===== src/rtl/psmux_pkg.sv =====
// Shared types and helpers for the pipelined parity-select mux.
// psmux_state_t encodes skid-buffer occupancy; parity_sel() picks the operand side.
package psmux_pkg;

  typedef enum logic [1:0] {
    EMPTY = 2'd0,
    ONE   = 2'd1,
    TWO   = 2'd2
  } psmux_state_t;

  localparam int unsigned MAX_SEL_W = 32;

  // Returns 1 when data_b is selected. odd_sel_b=1 maps odd parity to B.
  function automatic logic parity_sel(input logic [MAX_SEL_W-1:0] sel,
                                      input logic                 odd_sel_b);
    return (^sel) ~^ odd_sel_b;
  endfunction

endpackage


===== src/rtl/psmux_skid_buf.sv =====
// Two-entry valid/ready skid buffer: main register drives the outputs, the skid
// register absorbs one beat while downstream stalls. in_ready is fully registered.
module psmux_skid_buf
  import psmux_pkg::*;
#(
  parameter int W = 9
) (
  input  logic         clk,
  input  logic         rst_n,
  input  logic         in_valid,
  output logic         in_ready,
  input  logic [W-1:0] in_data,
  output logic         out_valid,
  input  logic         out_ready,
  output logic [W-1:0] out_data
);

  psmux_state_t state_q, state_d;
  logic [W-1:0] main_q, main_d;
  logic [W-1:0] skid_q, skid_d;
  logic         in_ready_q, in_ready_d;
  logic         accept, drain;

  assign out_valid = (state_q != EMPTY);
  assign out_data  = main_q;
  assign in_ready  = in_ready_q;
  assign accept    = in_valid && in_ready_q;
  assign drain     = out_valid && out_ready;

  always_comb begin
    // NOTE: every signal driven here gets a default first, so no path infers a latch.
    state_d = state_q;
    main_d  = main_q;
    skid_d  = skid_q;
    unique case (state_q)
      EMPTY: begin
        if (accept) begin
          state_d = ONE;
          main_d  = in_data;
        end
      end
      ONE: begin
        if (accept && drain) begin
          main_d = in_data;
        end else if (accept) begin
          state_d = TWO;
          skid_d  = in_data;
        end else if (drain) begin
          state_d = EMPTY;
        end
      end
      TWO: begin
        if (drain) begin
          state_d = ONE;
          main_d  = skid_q;
        end
      end
      default: state_d = EMPTY;
    endcase
    // Looking at the next state keeps out_ready off any combinational path to in_ready.
    in_ready_d = (state_d != TWO);
  end

  always_ff @(posedge clk or negedge rst_n) begin
    // NOTE: sequential state uses non-blocking assignments so all registers update together.
    if (!rst_n) begin
      state_q    <= EMPTY;
      in_ready_q <= 1'b0;
      // NOTE: both payload registers are reset; main_q drives data_out, which must read 0.
      main_q     <= '0;
      skid_q     <= '0;
    end else begin
      state_q    <= state_d;
      in_ready_q <= in_ready_d;
      main_q     <= main_d;
      skid_q     <= skid_d;
    end
  end

endmodule


===== src/rtl/parity_sel_mux_pipe.sv =====
// Registered parity-select mux: ^sel picks data_a or data_b, output via skid buffer.
// Define PSMUX_CNT_EN to add saturating even/odd accept counters (cnt_even, cnt_odd).
module parity_sel_mux_pipe
  import psmux_pkg::*;
#(
  parameter int WIDTH     = 8,
  parameter int SEL_W     = 4,
`ifdef PSMUX_CNT_EN
  parameter int ODD_SEL_B = 1,
  parameter int CNT_W     = 16
`else
  parameter int ODD_SEL_B = 1
`endif
) (
  input  logic             clk,
  input  logic             rst_n,
  input  logic             in_valid,
  output logic             in_ready,
  input  logic [SEL_W-1:0] sel,
  input  logic [WIDTH-1:0] data_a,
  input  logic [WIDTH-1:0] data_b,
  output logic             out_valid,
  input  logic             out_ready,
  output logic [WIDTH-1:0] data_out,
`ifdef PSMUX_CNT_EN
  output logic             out_par,
  output logic [CNT_W-1:0] cnt_even,
  output logic [CNT_W-1:0] cnt_odd
`else
  output logic             out_par
`endif
);

  logic             par;
  logic             take_b;
  logic [WIDTH:0]   in_payload;
  logic [WIDTH:0]   out_payload;

  assign par        = ^sel;
  assign take_b     = parity_sel(MAX_SEL_W'(sel), (ODD_SEL_B != 0));
  assign in_payload = {par, (take_b ? data_b : data_a)};

  psmux_skid_buf #(.W(WIDTH + 1)) u_skid (
    .clk       (clk),
    .rst_n     (rst_n),
    .in_valid  (in_valid),
    .in_ready  (in_ready),
    .in_data   (in_payload),
    .out_valid (out_valid),
    .out_ready (out_ready),
    .out_data  (out_payload)
  );

  assign data_out = out_payload[WIDTH-1:0];
  assign out_par  = out_payload[WIDTH];

`ifdef PSMUX_CNT_EN
  logic accept;
  assign accept = in_valid && in_ready;

  always_ff @(posedge clk or negedge rst_n) begin
    if (!rst_n) begin
      cnt_even <= '0;
      cnt_odd  <= '0;
    end else if (accept) begin
      // Saturate at all-ones rather than wrapping.
      if (par) begin
        if (cnt_odd != '1) cnt_odd <= cnt_odd + CNT_W'(1);
      end else begin
        if (cnt_even != '1) cnt_even <= cnt_even + CNT_W'(1);
      end
    end
  end
`endif

endmodule


===== config.mk =====
export PLATFORM = ihp-sg13g2
export DESIGN_NAME = parity_sel_mux_pipe
export DESIGN_NICKNAME = d
export VERILOG_FILES = /design/src/rtl/psmux_pkg.sv /design/src/rtl/psmux_skid_buf.sv /design/src/rtl/parity_sel_mux_pipe.sv
export SDC_FILE = /design/constraint.sdc
export NUM_CORES = 1
export LEC_CHECK = 0
export ABC_AREA = 0
export BUFFER_PORTS_ARGS = -buffer_cell sg13g2_buf_2
export CAP_MARGIN = 20
export CORE_MARGIN = 20
export CORE_UTILIZATION = 50
export DETAILED_ROUTE_END_ITERATION = 8
export PLACE_DENSITY = 0.78
export RECOVER_POWER = 50
export REMOVE_ABC_BUFFERS = 1
export SETUP_SLACK_MARGIN = 0.02
export SLEW_MARGIN = 20
export SYNTH_ARGS = -nofsm -noshare
export SYNTH_HDL_FRONTEND = slang
export SYNTH_SLANG_ARGS = --single-unit

===== constraint.sdc =====
create_clock -name clk -period 1.3 [get_ports clk]
set_input_delay 0.195 -clock clk [delete_from_list [all_inputs] [get_ports clk]]
set_output_delay 0.195 -clock clk [all_outputs]
set_load 0.05 [all_outputs]

===== ihp-sg13g2_excerpts/config.mk =====
# Excerpt of ihp-sg13g2/config.mk
# The design's config.mk overrides what is set with ?=.
export DONT_USE_CELLS += \
sg13g2_lgcp_1 \
sg13g2_sighold \
sg13g2_slgcp_1 \
sg13g2_dfrbp_2
export IO_PLACER_V ?= Metal2
export IO_PLACER_H ?= Metal3
export CORE_MARGIN ?= 17.5
export PLACE_DENSITY ?= 0.65
export MIN_ROUTING_LAYER    ?= Metal2
export MAX_ROUTING_LAYER    ?= Metal5

===== ihp-sg13g2_excerpts/tech.lef =====
# Excerpt of ihp-sg13g2/lef/sg13g2_tech.lef
LAYER Metal2
  TYPE ROUTING ;
  DIRECTION VERTICAL ;
  PITCH 0.48 ;
  WIDTH 0.20 ;
END Metal2
LAYER Metal3
  TYPE ROUTING ;
  DIRECTION HORIZONTAL ;
  PITCH 0.42 ;
  WIDTH 0.20 ;
END Metal3
LAYER Metal4
  TYPE ROUTING ;
  DIRECTION VERTICAL ;
  PITCH 0.48 ;
  WIDTH 0.20 ;
END Metal4
LAYER Metal5
  TYPE ROUTING ;
  DIRECTION HORIZONTAL ;
  PITCH 0.42 ;
  WIDTH 0.20 ;
END Metal5
# Excerpt of ihp-sg13g2/lef/sg13g2_stdcell.lef
SITE CoreSite
  CLASS CORE ;
  SIZE 0.48 BY 3.78 ;
END CoreSite

===== ihp-sg13g2_excerpts/setRC.tcl =====
# Excerpt of ihp-sg13g2/setRC.tcl
# kohm/um and pF/um, for estimates until the routed wires are extracted.
set_layer_rc -layer Metal2 -resistance 2.53519E-03 -capacitance 1.69121E-04
set_layer_rc -layer Metal3 -resistance 1.54329E-03 -capacitance 1.82832E-04
set_layer_rc -layer Metal4 -resistance 6.31424E-04 -capacitance 1.66454E-04
set_layer_rc -layer Metal5 -resistance 6.84051E-04 -capacitance 8.57431E-05
set_wire_rc -signal -resistance 2.07259E-03 -capacitance 1.73072E-04
set_wire_rc -clock -resistance 2.48603E-03 -capacitance 1.44812E-04

===== ihp-sg13g2_excerpts/cells.lib =====
/* Excerpt of the cell library that the flow read, with its values unchanged. It holds, for a
   selection of cell families, the type with the most instances after synthesis of run 1. It also
   covers part of the worst setup path after synthesis of run 1. Some of that path's arcs have their
   delay table, in full. Other cells, attributes and tables are omitted. */
/* ihp-sg13g2/lib/sg13g2_stdcell_typ_1p20V_25C.lib */
library (sg13g2_stdcell_typ_1p20V_25C) {
  delay_model : table_lookup;
  capacitive_load_unit (1,pf);
  leakage_power_unit : "1pW";
  time_unit : "1ns";
  voltage_unit : "1V";
  input_threshold_pct_fall : 50;
  input_threshold_pct_rise : 50;
  nom_temperature : 25;
  nom_voltage : 1.2;
  output_threshold_pct_fall : 50;
  output_threshold_pct_rise : 50;
  slew_lower_threshold_pct_fall : 20;
  slew_lower_threshold_pct_rise : 20;
  slew_upper_threshold_pct_fall : 80;
  slew_upper_threshold_pct_rise : 80;
  operating_conditions (sg13g2_stdcell_typ_1p20V_25C) {
    process : 1;
    temperature : 25;
    voltage : 1.2;
  }
  lu_table_template (TIMING_DELAY_7x7ds1) {
    variable_1 : input_net_transition;
    variable_2 : total_output_net_capacitance;
  }
  cell (sg13g2_dfrbpq_1) {
    area : 48.9888;
    cell_leakage_power : 510.516;
    pin (Q) {
      direction : "output";
      function : "IQ";
      timing () {
        related_pin : "CLK";
        timing_sense : non_unate;
        timing_type : rising_edge;
        cell_rise (TIMING_DELAY_7x7ds1) {
          index_1 ("0.0186, 0.0966, 0.174, 0.3294, 0.6408, 1.263, 2.5074");
          index_2 ("0.001, 0.0234, 0.039, 0.0648, 0.108, 0.18, 0.3");
          values ( \
            "0.156312, 0.221556, 0.264872, 0.336742, 0.456284, 0.655461, 0.98727", \
            "0.193883, 0.259702, 0.303134, 0.374646, 0.494267, 0.693571, 1.02603", \
            "0.219552, 0.28525, 0.328671, 0.400172, 0.519756, 0.718981, 1.05283", \
            "0.258003, 0.323679, 0.367198, 0.438686, 0.558207, 0.75734, 1.0894", \
            "0.313349, 0.378983, 0.422406, 0.494019, 0.613563, 0.812697, 1.14462", \
            "0.389671, 0.455303, 0.498808, 0.570266, 0.689911, 0.889149, 1.22102", \
            "0.492522, 0.55849, 0.601935, 0.673454, 0.793027, 0.992345, 1.32417" \
          );
        }
      }
    }
    pin (CLK) {
      direction : "input";
      capacitance : 0.00276968;
      rise_capacitance : 0.00296935;
      fall_capacitance : 0.00253673;
    }
    pin (D) {
      direction : "input";
      capacitance : 0.00141962;
      rise_capacitance : 0.00140953;
      fall_capacitance : 0.00142972;
    }
    pin (RESET_B) {
      direction : "input";
      capacitance : 0.00508666;
      rise_capacitance : 0.00509659;
      fall_capacitance : 0.00507838;
    }
    ff (IQ,IQN) {
      clear : "RESET_B'";
      clocked_on : "CLK";
      next_state : "D";
    }
  }
  cell (sg13g2_inv_1) {
    area : 5.4432;
    cell_leakage_power : 63.0032;
    pin (Y) {
      direction : "output";
      function : "!(A)";
    }
    pin (A) {
      direction : "input";
      capacitance : 0.00286745;
      rise_capacitance : 0.0029192;
      fall_capacitance : 0.00281571;
    }
  }
  cell (sg13g2_mux2_1) {
    area : 18.144;
    cell_leakage_power : 246.339;
    pin (X) {
      direction : "output";
      function : "(!S*A0)+(S*A1)";
    }
    pin (A0) {
      direction : "input";
      capacitance : 0.00278055;
      rise_capacitance : 0.00282301;
      fall_capacitance : 0.00273808;
    }
    pin (A1) {
      direction : "input";
      capacitance : 0.00288461;
      rise_capacitance : 0.0029269;
      fall_capacitance : 0.00284232;
    }
    pin (S) {
      direction : "input";
      capacitance : 0.00505031;
      rise_capacitance : 0.00509659;
      fall_capacitance : 0.00500403;
    }
  }
  cell (sg13g2_nor3_2) {
    area : 16.3296;
    pin (Y) {
      direction : "output";
      function : "!(A+B+C)";
      timing () {
        related_pin : "C";
        timing_sense : negative_unate;
        timing_type : combinational;
        cell_rise (TIMING_DELAY_7x7ds1) {
          index_1 ("0.0186, 0.0966, 0.174, 0.3294, 0.6408, 1.263, 2.5074");
          index_2 ("0.001, 0.0468, 0.078, 0.1296, 0.216, 0.36, 0.6");
          values ( \
            "0.0462979, 0.253526, 0.390759, 0.617562, 0.997037, 1.62928, 2.68308", \
            "0.0695274, 0.282839, 0.420789, 0.648393, 1.02916, 1.66096, 2.71514", \
            "0.0837911, 0.313448, 0.451341, 0.678827, 1.05892, 1.69223, 2.74592", \
            "0.103388, 0.372808, 0.514885, 0.74282, 1.1224, 1.75539, 2.80949", \
            "0.131708, 0.469908, 0.631673, 0.872589, 1.25616, 1.88833, 2.94145", \
            "0.171893, 0.606864, 0.806901, 1.08925, 1.50625, 2.1514, 3.20189", \
            "0.229713, 0.794729, 1.05377, 1.40776, 1.91268, 2.63493, 3.73142" \
          );
        }
      }
    }
    pin (A) {
      direction : "input";
      capacitance : 0.00575969;
      rise_capacitance : 0.00569391;
      fall_capacitance : 0.00582547;
    }
    pin (B) {
      direction : "input";
      capacitance : 0.0057518;
      rise_capacitance : 0.00575015;
      fall_capacitance : 0.00575344;
    }
    pin (C) {
      direction : "input";
      capacitance : 0.00557185;
      rise_capacitance : 0.00574315;
      fall_capacitance : 0.00540054;
    }
  }
}

* After elaboration in Yosys (flattened, before gate mapping)
Index checks and enable logic that the tools add are counted.
** Operators by class
- Eq/ne operators :: 6
- Multiplexer cells :: 11
- Bitwise operators :: 1
- Reduce and logical (&&, ||, !) cells :: 10
** Operators with widths (number)
- XOR reduction 32 bit :: 1
- two-way mux 9 bit :: 3
- case mux 9 bit (3 select lines) :: 1
- two-way mux 2 bit :: 5
- two-way mux 8 bit :: 1
- inequality test 2 x 1 -> 1 bit (second input constant) :: 3
- case mux 2 bit (3 select lines) :: 1
- AND reduction 4 bit :: 1
- XOR reduction 4 bit :: 1
- logical AND 1 bit :: 3
- AND reduction 3 bit :: 1
- nonzero test 3 bit :: 1
- equality test 2 x 1 -> 1 bit (second input constant) :: 1
- equality test 2 bit (second input constant) :: 1
- zero test 2 bit :: 1
- inequality test 2 bit (second input constant) :: 1
- nonzero test 2 bit :: 1
- NOT 1 bit :: 1
** Storage, ports and cells
- Bits in registers :: 21
- Bits of input ports :: 24

* Logic depth before layout (Yosys ltp)
Gate-level depths: netlist of run 1.
- Word-level depth :: 7
- Gate-level depth with buffers :: 5

* By module
Synthesis of run 1 repeated with hierarchy kept, for this count alone.
** Unflattened totals
- Cells, all modules :: 81
- Area, all modules :: 1961.4 sq um
** Modules (own cells, without submodules)
- psmux_skid_buf :: instances 1, area an instance 1749.1 sq um, cells an instance 69, seq. area each 1028.8 sq um
- parity_sel_mux_pipe :: instances 1, area an instance 212.3 sq um, cells an instance 12, seq. area each 0.0 sq um

* Worst setup path after synthesis of run 1
OpenSTA, ideal clock, no wires.
- Kind :: reg-to-reg
- From :: register u_skid.in_ready_q (netlist: u_skid.in_ready)
- To :: register u_skid.skid_q[8]
- Required time :: 1.178 ns
- Period minus slack after synthesis :: 1.058 ns
- Data arrival time :: 0.936 ns
- Path slack :: 0.242 ns
- Cell stages (with the launch flop) :: 4
- Library setup time :: 0.122 ns
- Path through :: dfrbpq_1 nand3b_1 nor3_2 mux2_1
** On the way
- Word-level cells in the longest chain between the ends :: 4
** RTL lines
- from (decl) :: RTL line psmux_skid_buf.sv:21 : logic in_ready_q, in_ready_d;
- from (signal assigned) :: RTL line psmux_skid_buf.sv:74 : in_ready_q <= in_ready_d;
- logical AND 1 bit * :: RTL line psmux_skid_buf.sv:27 : assign accept = in_valid && in_ready_q;
- logical AND 1 bit :: RTL line psmux_skid_buf.sv:43 : if (accept && drain) begin
- NOT 1 bit (no source line)
- AND reduction 3 bit (no source line) *
- to (signal assigned) :: RTL line psmux_skid_buf.sv:76 : skid_q <= skid_d;
- to (decl) :: RTL line psmux_skid_buf.sv:20 : logic [W-1:0] skid_q, skid_d;
Mark *: on every way between the ends. The rest lies on a longest branch, timed or not.
A chain may end at the register's enable or synchronous reset.

* Worst setup path in the final report of run 1
- From :: register u_skid.state_q[1]
- To :: register u_skid.main_q[3] (netlist: u_skid.out_data[3])
** On the way
- Word-level cells in the longest chain between the ends :: 5
** RTL lines
- from (decl) :: RTL line psmux_skid_buf.sv:18 : psmux_state_t state_q, state_d;
- from (signal assigned) :: RTL line psmux_skid_buf.sv:73 : state_q <= state_d;
- nonzero test 2 bit :: RTL line psmux_skid_buf.sv:24 : assign out_valid = (state_q != EMPTY);
- logical AND 1 bit :: RTL line psmux_skid_buf.sv:28 : assign drain = out_valid && out_ready;
- logical AND 1 bit :: RTL line psmux_skid_buf.sv:43
- inequality test 2 x 1 -> 1 bit (no source line)
- AND reduction 4 bit (no source line)
- to (signal assigned) :: RTL line psmux_skid_buf.sv:75 : main_q <= main_d;
- to (decl) :: RTL line psmux_skid_buf.sv:19 : logic [W-1:0] main_q, main_d;
Parallel ways exist; a longest one is shown, timed or not.

* Use of the excerpt's cells after synthesis of run 1
** Cells by type
- inv_1 :: number 26, total area 141.5 sq um
- dfrbpq_1 :: number 21, total area 1028.8 sq um
- mux2_1 :: number 11, total area 199.6 sq um
- nor3_2 :: number 1, total area 16.3 sq um
- other types (18) :: number 56, total area 598.7 sq um
- all cells :: number 115, total area 1984.9 sq um

* Slew, load and delay along the worst setup path after synthesis of run 1
OpenSTA, ideal clock, no wires.
** Launch
- Kind :: reg-to-reg
- Clock arrival at the launching flip-flop :: 0.0000 ns
** Arcs
- dfrbpq_1 :: arc CLK->Q, edge in and out rise->rise, slew at the input 0.0000 ns, fanout 4, output load 0.0593 pF, cell delay 0.3124 ns, output arrival 0.3124 ns
- nand3b_1 :: arc C->Y, edge in and out rise->fall, slew at the input 0.2470 ns, fanout 2, output load 0.0081 pF, cell delay 0.1642 ns, output arrival 0.4766 ns
- nor3_2 :: arc C->Y, edge in and out fall->rise, slew at the input 0.1111 ns, fanout 10, output load 0.0378 pF, cell delay 0.2458 ns, output arrival 0.7224 ns
- mux2_1 :: arc S->X, edge in and out rise->fall, slew at the input 0.2708 ns, fanout 1, output load 0.0014 pF, cell delay 0.2135 ns, output arrival 0.9359 ns
** End of the path
- Data arrival time :: 0.9359 ns
- Required time :: 1.1781 ns
- Path slack :: 0.2422 ns

==> impl_metrics.csv, run 1 <==
group,metric,value,unit
detailed_routing,drc_errors,0,
sta,setup_viol_count_final,0,
synthesis,syn_area,1985,um2
worst_setup_path,required,1350,ps
power,clockPowerShare,9.0,%
clocking,postCtsSetupBuffers,0,
clocking,path_clk_slew,60,ps
sta,finalCritPeriodShare,87.23,%
synthesis,yosysWarningCount,1,
sta,fmax,0.8819,GHz
detailed_routing,post_drt_wl_per_cell,23.80,um
floorplanning,die_y,103.0,um
detailed_routing,wl_metal2,1989,um
sta,rsz0062_at_grt,"false",
detailed_routing,via_per_inst,5.698,
detailed_routing,drtIter0Drc,65,
clocking,h-tree-depth,2,
clocking,clockBufferDepth,2,
synthesis,synth_most_common_cell,"inv_1",
global_route,grt_usage,5.547,%
sta,drv_fanout,0,
global_route,grt_pass1_vias,1037,
synthesis,yosysTopAreaCellShare,51.83,%
placement,port_buffers,34,
worst_setup_path,start_kind,"flip-flop",
detailed_routing,drtAntennaViolNets,0,
synthesis,yosysSeqAreaShare,51.83,%
worst_setup_path,cp_cell_sequence,"nand3b_1, a21o_1, and2_1, buf_1, a221oi_1",
sta,tightest_slew,243.4,ps
floorplanning,fp.dieW,103.0,um
synthesis,synth_top_cell_by_area,"dfrbpq_1",
global_route,gr-total-overflow,0,
sta,setup_tns,0,ps
floorplanning,start_util,56.10,%
power,pwr-share-seq,56.0,%
cells_and_area,area_growth,19.01,%
hold_path,hold_class,"input pin to flip-flop",
power,netSwitchingFraction,32.34,%
worst_setup_path,reg2reg_to,"u_skid.out_data[3]$_DFFE_PN0P_",
clocking,cts_resized,0,
worst_setup_path,path_class,"flip-flop to flip-flop",
detailed_routing,wirelength,3855,um
clocking,clk_latency,190,ps
synthesis,ys_ff_latch,21,
clocking,cts_tree,"built",
worst_setup_path,cpMaxStageDelayCell,"dfrbpq_1",
cells_and_area,fill_cells,192,
cells_and_area,final_nets,185,
worst_setup_path,cp.arrival,1190,ps
sta,hold_violations,0,
global_route,grt_max_degree,9,
sta,period_needed,1134,ps
detailed_routing,metal3_length,1788,um
clocking,cts_buffers,5,
power,p_per_area,1024,nW/um2
clocking,cts-root-buf,"buf_2",
synthesis,synthTopCellsByCount,"inv_1 (26), dfrbpq_1 (21), mux2_1 (11)",
floorplanning,core_area,3538,um2
worst_setup_path,critPathMaxFanout,6,
floorplanning,n_tap_cell,0,
synthesis,yosys_most_used_dff,"dfrbpq_1",
synthesis,postSynthAreaPerCell,17.26,um2
clocking,clock-sinks,21,
worst_setup_path,critical_path.endpoint,"u_skid.out_data[3]$_DFFE_PN0P_",
cells_and_area,layout-drive-gt1-share,22.22,%
worst_setup_path,ff2ff_setup_slack,170,ps
outcome,outcome,"complete, no violations",
power,vdd_drop_max,4.253,mV
clocking,cts_hold_buf,0,
worst_setup_path,rr_startpoint,"u_skid.state_q[1]$_DFF_PN0_",
worst_setup_path,reg2regPathDepth,5,
worst_setup_path,critPathLaunch,"u_skid.state_q[1]$_DFF_PN0_",
detailed_routing,drt_pass1_iterations,4,
placement,place_hpwl,3086,um
power,p_sw,0.0007823,W
sta,slew_headroom,90.29,%
power,cellLeakagePower,84.65,nW
floorplanning,pin_count,35,
cells_and_area,multi_input_area,743.9,um2
synthesis,synth.area.top_cells,"dfrbpq_1 (52%), mux2_1 (10%), inv_1 (7.1%)",
sta,skew,4.856,ps
placement,gp_congestion,0.5575,
floorplanning,rows,15,
cells_and_area,n_antenna_cell,0,
global_route,antenna_found_initial,0,
detailed_routing,vias,923,
cells_and_area,area.sequential,1029,um2
detailed_routing,top_layer_used,"Metal4",
global_route,grt_pass1_wl,6400,um
detailed_routing,routed-wl-metal4,76,um
synthesis,ys_types,22,
power,power,0.002419,W
power,internal-power,0.001636,W
worst_setup_path,cp_slowest_stage_delay,240,ps
sta,drv_slew,0,
job,drv_cap,0,
power,power_frac_comb,34.9,%
synthesis,syn_inst,115,
worst_setup_path,cp-end-kind,"flip-flop",
floorplanning,dieArea,10610,um2
## cell usage in the layout, fill, tap and decap left out
| cell type | synthesis | final |
|---|---|---|
| nand2_2 | 1 | 1 |
| a21oi_1 | 9 | 9 |
| buf_1 | 0 | 15 |
| or2_1 | 1 | 1 |
| nor3_2 | 1 | 1 |
| a22oi_1 | 1 | 1 |
| dfrbpq_1 | 21 | 21 |
| nand3b_1 | 2 | 2 |
| buf_2 | 2 | 33 |
| nand2_1 | 3 | 3 |
| nor2_1 | 10 | 10 |
| a21o_1 | 1 | 1 |
| and2_1 | 1 | 1 |
| nand3_1 | 1 | 1 |
| xor2_1 | 1 | 1 |
| nand2b_1 | 2 | 2 |
| xnor2_1 | 2 | 2 |
| buf_8 | 1 | 1 |
| inv_1 | 26 | 29 |
| a221oi_1 | 8 | 8 |
| mux2_1 | 11 | 11 |
| nor4_1 | 8 | 8 |
## critical path, delay by kind of cell (launching register included)
| family | cells | cell delay (ps) |
|---|---|---|
| and+or+nand+nor | 2 | 290 |
| DFF | 1 | 240 |
| buffers and inverters | 1 | 150 |
| AOI/OAI and AO/OA | 2 | 320 |
## metal layers
layer   global-route usage [%]  vias up
Metal5                       0        -
Metal4                       0        0
Metal3                   8.949       14
Metal2                   13.86      414
Metal1                       -      495
## per-stage QoR
step	std cells	util [%]	hold WS, ps	setup slack (ps)	area [um2]
floorplan	110	-	281.8	124.1	1914
global placement	154	65.33	290.5	131.8	2312
detailed placement	154	65.33	294.2	96.90	2312
CTS	162	67.08	239.1	161.1	2373
global route	162	66.77	244.2	43.22	2362
finish	162	66.77	259.3	166.1	2362
## how the worst min path moves through the flow
stage / from / slack (ps) / cells after the start / endpoint
global route: out_ready / 240 / 3 / u_skid.in_ready$_DFF_PN0_
finish: out_ready / 260 / 3 / u_skid.in_ready$_DFF_PN0_
detailed placement: u_skid.out_data[6]$_DFFE_PN0P_ / 290 / 2 / u_skid.out_data[6]$_DFFE_PN0P_
CTS: rst_n / 240 / 1 / u_skid.out_data[2]$_DFFE_PN0P_
floorplan: u_skid.skid_q[0]$_DFFE_PN0P_ / 280 / 2 / u_skid.skid_q[0]$_DFFE_PN0P_
global placement: u_skid.skid_q[5]$_DFFE_PN0P_ / 290 / 2 / u_skid.skid_q[5]$_DFFE_PN0P_
## area by class of cell
class	instances	area share, %
Sequential cell	21	43.55
Timing Repair Buffer	44	16.36
Clock buffer	5	1.920
Multi-Input combinational cell	63	31.49
Clock inverter	3	0.6912
Inverter	26	5.991
## registers in the layout (all words and copies together) (netlist names)
name and flops:
u_skid.in_ready 1, u_skid.out_data 9, u_skid.skid_q 9, u_skid.state_q 2
## power groups by stage
| stage | registers (W) | logic (W) | clock network, W |
|---|---|---|---|
| after floorplan | 0.00159 | 0.000351 | 0 |
| after global placement | 0.00136 | 0.000853 | 0 |
| after detailed placement | 0.00137 | 0.000870 | 0 |
| after CTS | 0.00136 | 0.000875 | 0.000227 |
| after global routing | 0.00138 | 0.000925 | 0.000253 |
| final | 0.00136 | 0.000845 | 0.000219 |
## cells by family (layout without fill, tap and decap cells)
| kind of cell | Yosys count | after routing | share of synthesized area [%] |
|---|---|---|---|
| AO/OA/AOI/OAI | 19 | 19 | 11.15 |
| XOR/XNOR | 3 | 3 | 2.194 |
| flip-flops | 21 | 21 | 51.83 |
| AND/OR/NAND/NOR | 30 | 30 | 14.08 |
| multiplexers | 11 | 11 | 10.06 |
| buffers and inverters | 31 | 78 | 10.69 |
No activity file was read; power rests on OpenSTA's default activity.
==> run 2: changes to the inputs <==
--- a/config.mk
+++ b/config.mk
@@ -12,4 +12,5 @@
 export CORE_UTILIZATION = 50
+export CTS_CLUSTER_DIAMETER = 50
 export DETAILED_ROUTE_END_ITERATION = 8
-export PLACE_DENSITY = 0.78
+export PLACE_DENSITY = 0.8
 export RECOVER_POWER = 50
--- a/constraint.sdc
+++ b/constraint.sdc
@@ -3,2 +3,2 @@
 set_output_delay 0.195 -clock clk [all_outputs]
-set_load 0.05 [all_outputs]
+set_load 0.005 [all_outputs]
==> run 2 against run 1 <==
Effect of this change: first-iteration DRC count increased by 6.2%; sequential power is essentially flat; design area up 1.3%; combinational power down 29%; largest cell class unchanged; largest power group unchanged.
==> impl_metrics.csv, run 2 (synthesis results as in run 1) <==
group,metric,value,unit
power,power_frac_comb,27.4,%
sta,tightest_slew,241.7,ps
floorplanning,rows,15,
cells_and_area,area.sequential,1029,um2
hold_path,whs_path_depth,3,
clocking,postCtsSetupBuffers,0,
detailed_routing,drt_pass1_iterations,4,
worst_setup_path,reg2regPathDepth,5,
sta,period_needed,1163,ps
floorplanning,start_util,56.10,%
worst_setup_path,start_kind,"flip-flop",
clocking,clockBufferDepth,2,
power,p_per_area,914.2,nW/um2
power,netSwitchingFraction,25.22,%
sta,fmax,0.8596,GHz
power,internal-power,0.001636,W
worst_setup_path,rr_startpoint,"u_skid.state_q[1]$_DFF_PN0_",
cells_and_area,area_growth,20.57,%
detailed_routing,vias,929,
placement,place_ws,139.0,ps
cells_and_area,fill_cells,191,
sta,slew_headroom,90.36,%
cells_and_area,final_nets,189,
cells_and_area,fin_util,67.64,%
clocking,cts_tree,"built",
hold_path,min_to,"u_skid.in_ready$_DFF_PN0_",
sta,hold_violations,0,
sta,drv_slew,0,
placement,place_hpwl,3195,um
global_route,grt_max_degree,9,
clocking,cts_buffers,5,
power,pwr-share-seq,62.2,%
detailed_routing,via_per_inst,5.596,
sta,drv_fanout,0,
sta,layout_setup_ws,136.7,ps
worst_setup_path,path_class,"flip-flop to flip-flop",
global_route,grt_usage,5.547,%
global_route,antenna_found_initial,0,
detailed_routing,post_drt_wl_per_cell,24.25,um
floorplanning,n_tap_cell,0,
floorplanning,dieArea,10610,um2
clocking,cts_hold_buf,0,
global_route,grt_pass1_vias,950,
hold_path,hold_class,"input pin to flip-flop",
sta,skew,3.430,ps
worst_setup_path,cp.arrival,1220,ps
sta,fin_hold_ws,260.6,ps
clocking,h-tree-depth,2,
global_route,grt_pass1_wl,6256,um
clocking,clock-sinks,21,
clocking,clk_latency,200,ps
power,vdd_drop_max,9.277,mV
floorplanning,fp.dieW,103.0,um
worst_setup_path,required,1360,ps
detailed_routing,drc_errors,0,
detailed_routing,routed-wl-metal4,98,um
placement,port_buffers,34,
global_route,gr-total-overflow,0,
hold_path,min_from,"out_ready",
floorplanning,die_y,103.0,um
clocking,path_clk_slew,60,ps
placement,gp_congestion,0.5098,
power,p_sw,0.0005517,W
detailed_routing,metal3_length,1742,um
power,clockPowerShare,10.4,%
sta,setup_viol_count_final,0,
power,cellLeakagePower,82.10,nW
cells_and_area,multi_input_area,743.9,um2
worst_setup_path,ff2ff_setup_slack,140,ps
job,drv_cap,0,
clocking,cts-root-buf,"buf_2",
detailed_routing,drtAntennaViolNets,0,
sta,finalCritPeriodShare,89.49,%
detailed_routing,wl_metal2,2184,um
sta,setup_tns,0,ps
floorplanning,core_area,3538,um2
sta,rsz0062_at_grt,"false",
cells_and_area,n_antenna_cell,0,
cells_and_area,layout-drive-gt1-share,22.29,%
outcome,outcome,"complete, no violations",
cells_and_area,mostFrequentLayoutCells,"buf_2 (34), inv_1 (29), dfrbpq_1 (21)",
detailed_routing,wirelength,4025,um
floorplanning,pin_count,35,
worst_setup_path,reg2reg_to,"u_skid.out_data[7]$_DFFE_PN0P_",
worst_setup_path,cp-end-kind,"flip-flop",
clocking,cts_resized,0,
worst_setup_path,critPathMaxFanout,6,
detailed_routing,drtIter0Drc,69,
cells_and_area,final_common_cell,"buf_2",
-- run 2: through the flow --
stage | std cells | instance area (um2) | total power (W)
detailed placement | 155 | 2304 | 0.001982
floorplan | 110 | 1914 | 0.001686
global placement | 155 | 2304 | 0.001953
finish | 166 | 2393 | 0.002188
global route | 166 | 2393 | 0.002309
CTS | 163 | 2366 | 0.002202
-- run 2: layer usage --
layer	global-route usage (%)	part of all wire (%)
Metal3	8.407	43
Metal5	0	0
Metal4	0	2.4
Metal2	14.59	54
-- run 2: worst max-delay path by stage --
stage | startpoint | to | slack [ps]
6_report | u_skid.state_q[1]$_DFF_PN0_ | u_skid.out_data[7]$_DFFE_PN0P_ | 140
4_1_cts | u_skid.state_q[1]$_DFF_PN0_ | u_skid.out_data[7]$_DFFE_PN0P_ | 120
5_1_grt | u_skid.state_q[1]$_DFF_PN0_ | u_skid.out_data[7]$_DFFE_PN0P_ | 40
3_3_place_gp | sel[1] | u_skid.out_data[5]$_DFFE_PN0P_ | 170
3_5_place_dp | sel[0] | u_skid.out_data[5]$_DFFE_PN0P_ | 140
2_1_floorplan | sel[1] | u_skid.out_data[0]$_DFFE_PN0P_ | 160
-- run 2: cell type report --
class                   instances  area share, %
clock inverters                 3         0.6823
inverters                      26          5.914
flip-flops and latches         21          42.99
multi-input cells              63          31.08
repair buffers                 48          17.44
clock buffers                   5          1.895
-- run 2: power groups by stage --
stage	Combinational (W)	Sequential [W]	Clock, W
CTS	0.000606	0.00136	0.000232
finish	0.000600	0.00136	0.000227
global placement	0.000581	0.00137	0
detailed placement	0.000603	0.00138	0
floorplan	0.000322	0.00136	0
global route	0.000670	0.00138	0.000255
-- run 2: critical path, stage by stage, from the launching register on --
cell      delay (ps)
dfrbpq_1         240
nand3b_1         170
a21o_1           160
and2_1           150
buf_1            140
a221oi_1         170
==> run 3: changes to the inputs <==
Settings changed: CAP_MARGIN 20 to not set, GPL_TIMING_DRIVEN set to 0.
==> run 3 against run 2 <==
Effect of this change: global-route usage is essentially flat; combinational power grew 3.5%; via count rose by 1.8%; die area unchanged; wire length up 0.40%; sequential share of layout area rose by 0.13 points; highest routed layer unchanged; worst setup slack lost 42 ps; clock skew rose by 2.3 ps; non-clock buffer count did not move; core utilization down 0.21 points.
==> impl_metrics.csv, run 3 (synthesis results as in run 1) <==
group,metric,value,unit
outcome,outcome,"complete, no violations",
placement,gp_congestion,0.5092,
sta,tightest_slew,240.7,ps
global_route,grt_usage,5.557,%
clocking,cts_buffers,5,
detailed_routing,via_per_inst,5.699,
cells_and_area,area_growth,20.20,%
sta,slew_headroom,90.40,%
detailed_routing,routed-wl-metal4,70,um
cells_and_area,fin_util,67.44,%
global_route,grt_pass1_wl,6652,um
worst_setup_path,cp.buffers_inverters,2,
floorplanning,core_area,3538,um2
global_route,grt_max_degree,9,
clocking,cts-root-buf,"buf_2",
floorplanning,rows,15,
cells_and_area,final_common_cell,"buf_2",
detailed_routing,drtAntennaViolNets,0,
worst_setup_path,start_kind,"flip-flop",
hold_path,whs_path_depth,3,
sta,layout_setup_ws,94.26,ps
global_route,gr-total-overflow,0,
clocking,cts_tree,"built",
power,cellLeakagePower,82.96,nW
sta,period_needed,1206,ps
cells_and_area,mostFrequentLayoutCells,"buf_2 (39), inv_1 (29), dfrbpq_1 (21)",
cells_and_area,n_antenna_cell,0,
floorplanning,start_util,56.10,%
floorplanning,die_y,103.0,um
worst_setup_path,cp_slowest_stage_delay,260,ps
job,drv_cap,0,
power,vdd_drop_max,4.970,mV
floorplanning,dieArea,10610,um2
placement,place_ws,-87.57,ps
sta,hold_violations,0,
cells_and_area,layout-drive-gt1-share,24.70,%
global_route,grt_pass1_vias,1055,
detailed_routing,post_drt_wl_per_cell,24.34,um
floorplanning,fp.dieW,103.0,um
worst_setup_path,critPathLaunch,"u_skid.state_q[1]$_DFF_PN0_",
placement,port_buffers,34,
detailed_routing,drc_errors,0,
global_route,antenna_found_initial,0,
worst_setup_path,cp_cell_sequence,"nand2_2, buf_1, a21o_1, and2_1, buf_2, a221oi_1",
worst_setup_path,rr_startpoint,"u_skid.state_q[1]$_DFF_PN0_",
worst_setup_path,critPathMaxFanout,8,
floorplanning,pin_count,35,
sta,setup_viol_count_final,0,
detailed_routing,drtIter0Drc,73,
placement,place_area,2302,um2
worst_setup_path,path_class,"flip-flop to flip-flop",
detailed_routing,wl_metal2,2101,um
power,p_per_area,923.5,nW/um2
sta,fmax,0.8294,GHz
sta,rsz0062_at_grt,"false",
placement,dp_cells,155,
worst_setup_path,critical_path.endpoint,"u_skid.out_data[5]$_DFFE_PN0P_",
detailed_routing,drt_pass1_iterations,4,
worst_setup_path,cpLargestDelayFamily,"compound AO/OA/AOI/OAI gates",
placement,place_hpwl,3189,um
detailed_routing,metal3_length,1869,um
worst_setup_path,ff2ff_setup_slack,90,ps
worst_setup_path,cp-end-kind,"flip-flop",
sta,drv_slew,0,
worst_setup_path,reg2regPathDepth,6,
worst_setup_path,cpMaxStageDelayCell,"dfrbpq_1",
worst_setup_path,cp.arrival,1250,ps
cells_and_area,fin_cells,166,
sta,drv_fanout,0,
cells_and_area,fin_area,2386,um2
floorplanning,n_tap_cell,0,
cells_and_area,final_nets,189,
clocking,path_clk_slew,70,ps
detailed_routing,vias,946,
worst_setup_path,required,1340,ps
sta,setup_tns,0,ps
worst_setup_path,crit_cells,6,
clocking,clk_latency,190,ps
hold_path,hold_class,"input pin to flip-flop",
sta,finalCritPeriodShare,92.75,%
worst_setup_path,reg2reg_to,"u_skid.out_data[5]$_DFFE_PN0P_",
sta,skew,5.777,ps
clocking,h-tree-depth,2,
detailed_routing,wirelength,4041,um
clocking,clock-sinks,21,
clocking,clockBufferDepth,2,
run 3: cell count changes in the layout (fill, tap and decap cells not counted):
cell,previous run,this run
buf_1,18,14
buf_8,1,0
buf_2,34,39
run 3: layer usage:
layer / part of all wire [%] / GRT usage (%)
Metal5: 0 / 0
Metal4: 1.7 / 0
Metal3: 46 / 9.051
Metal2: 52 / 13.77
run 3: worst min path at each step:
stage / start / to / slack, ps
after global placement: u_skid.out_data[0]$_DFFE_PN0P_ / u_skid.out_data[0]$_DFFE_PN0P_ / 290
after CTS: out_ready / u_skid.in_ready$_DFF_PN0_ / 250
after floorplan: u_skid.skid_q[0]$_DFFE_PN0P_ / u_skid.skid_q[0]$_DFFE_PN0P_ / 280
final: out_ready / u_skid.in_ready$_DFF_PN0_ / 250
after detailed placement: u_skid.skid_q[3]$_DFFE_PN0P_ / u_skid.skid_q[3]$_DFFE_PN0P_ / 290
after global routing: out_ready / u_skid.in_ready$_DFF_PN0_ / 260
run 3: final cells by class:
cell class	count	area, um2
fill	186	1152
clock inverter	3	16.33
clock buffer	5	45.36
multi-input combinational	63	743.9
timing repair buffer	48	410.1
sequential	21	1029
inverter	26	141.5
run 3: power breakdown:
group | total [W] | internal [W] | switching [W]
clock | 0.000229 | 0.0000841 | 0.000144
combinational | 0.000621 | 0.000304 | 0.000317
sequential | 0.00135 | 0.00125 | 0.0000997
run 3: worst reg2reg max path, stage by stage (launching register included):
cell	delay, ps
dfrbpq_1	260
nand2_2	70
buf_1	150
a21o_1	180
and2_1	100
buf_2	130
a221oi_1	180
run 3: through the flow:
stage               hold slack, ps  total power [W]
finish                       248.3         0.002203
global route                 255.6         0.002315
CTS                          252.5         0.002215
detailed placement           293.5         0.001982
global placement             290.9         0.001918
floorplan                    281.8         0.001686
run 3: what timing repair did:
action	4_1_cts	5_1_grt
hold buffers	0	0
resized for setup	0	4
setup buffers	3	0
setup endpoints to repair	5	11
pin swaps	1	0
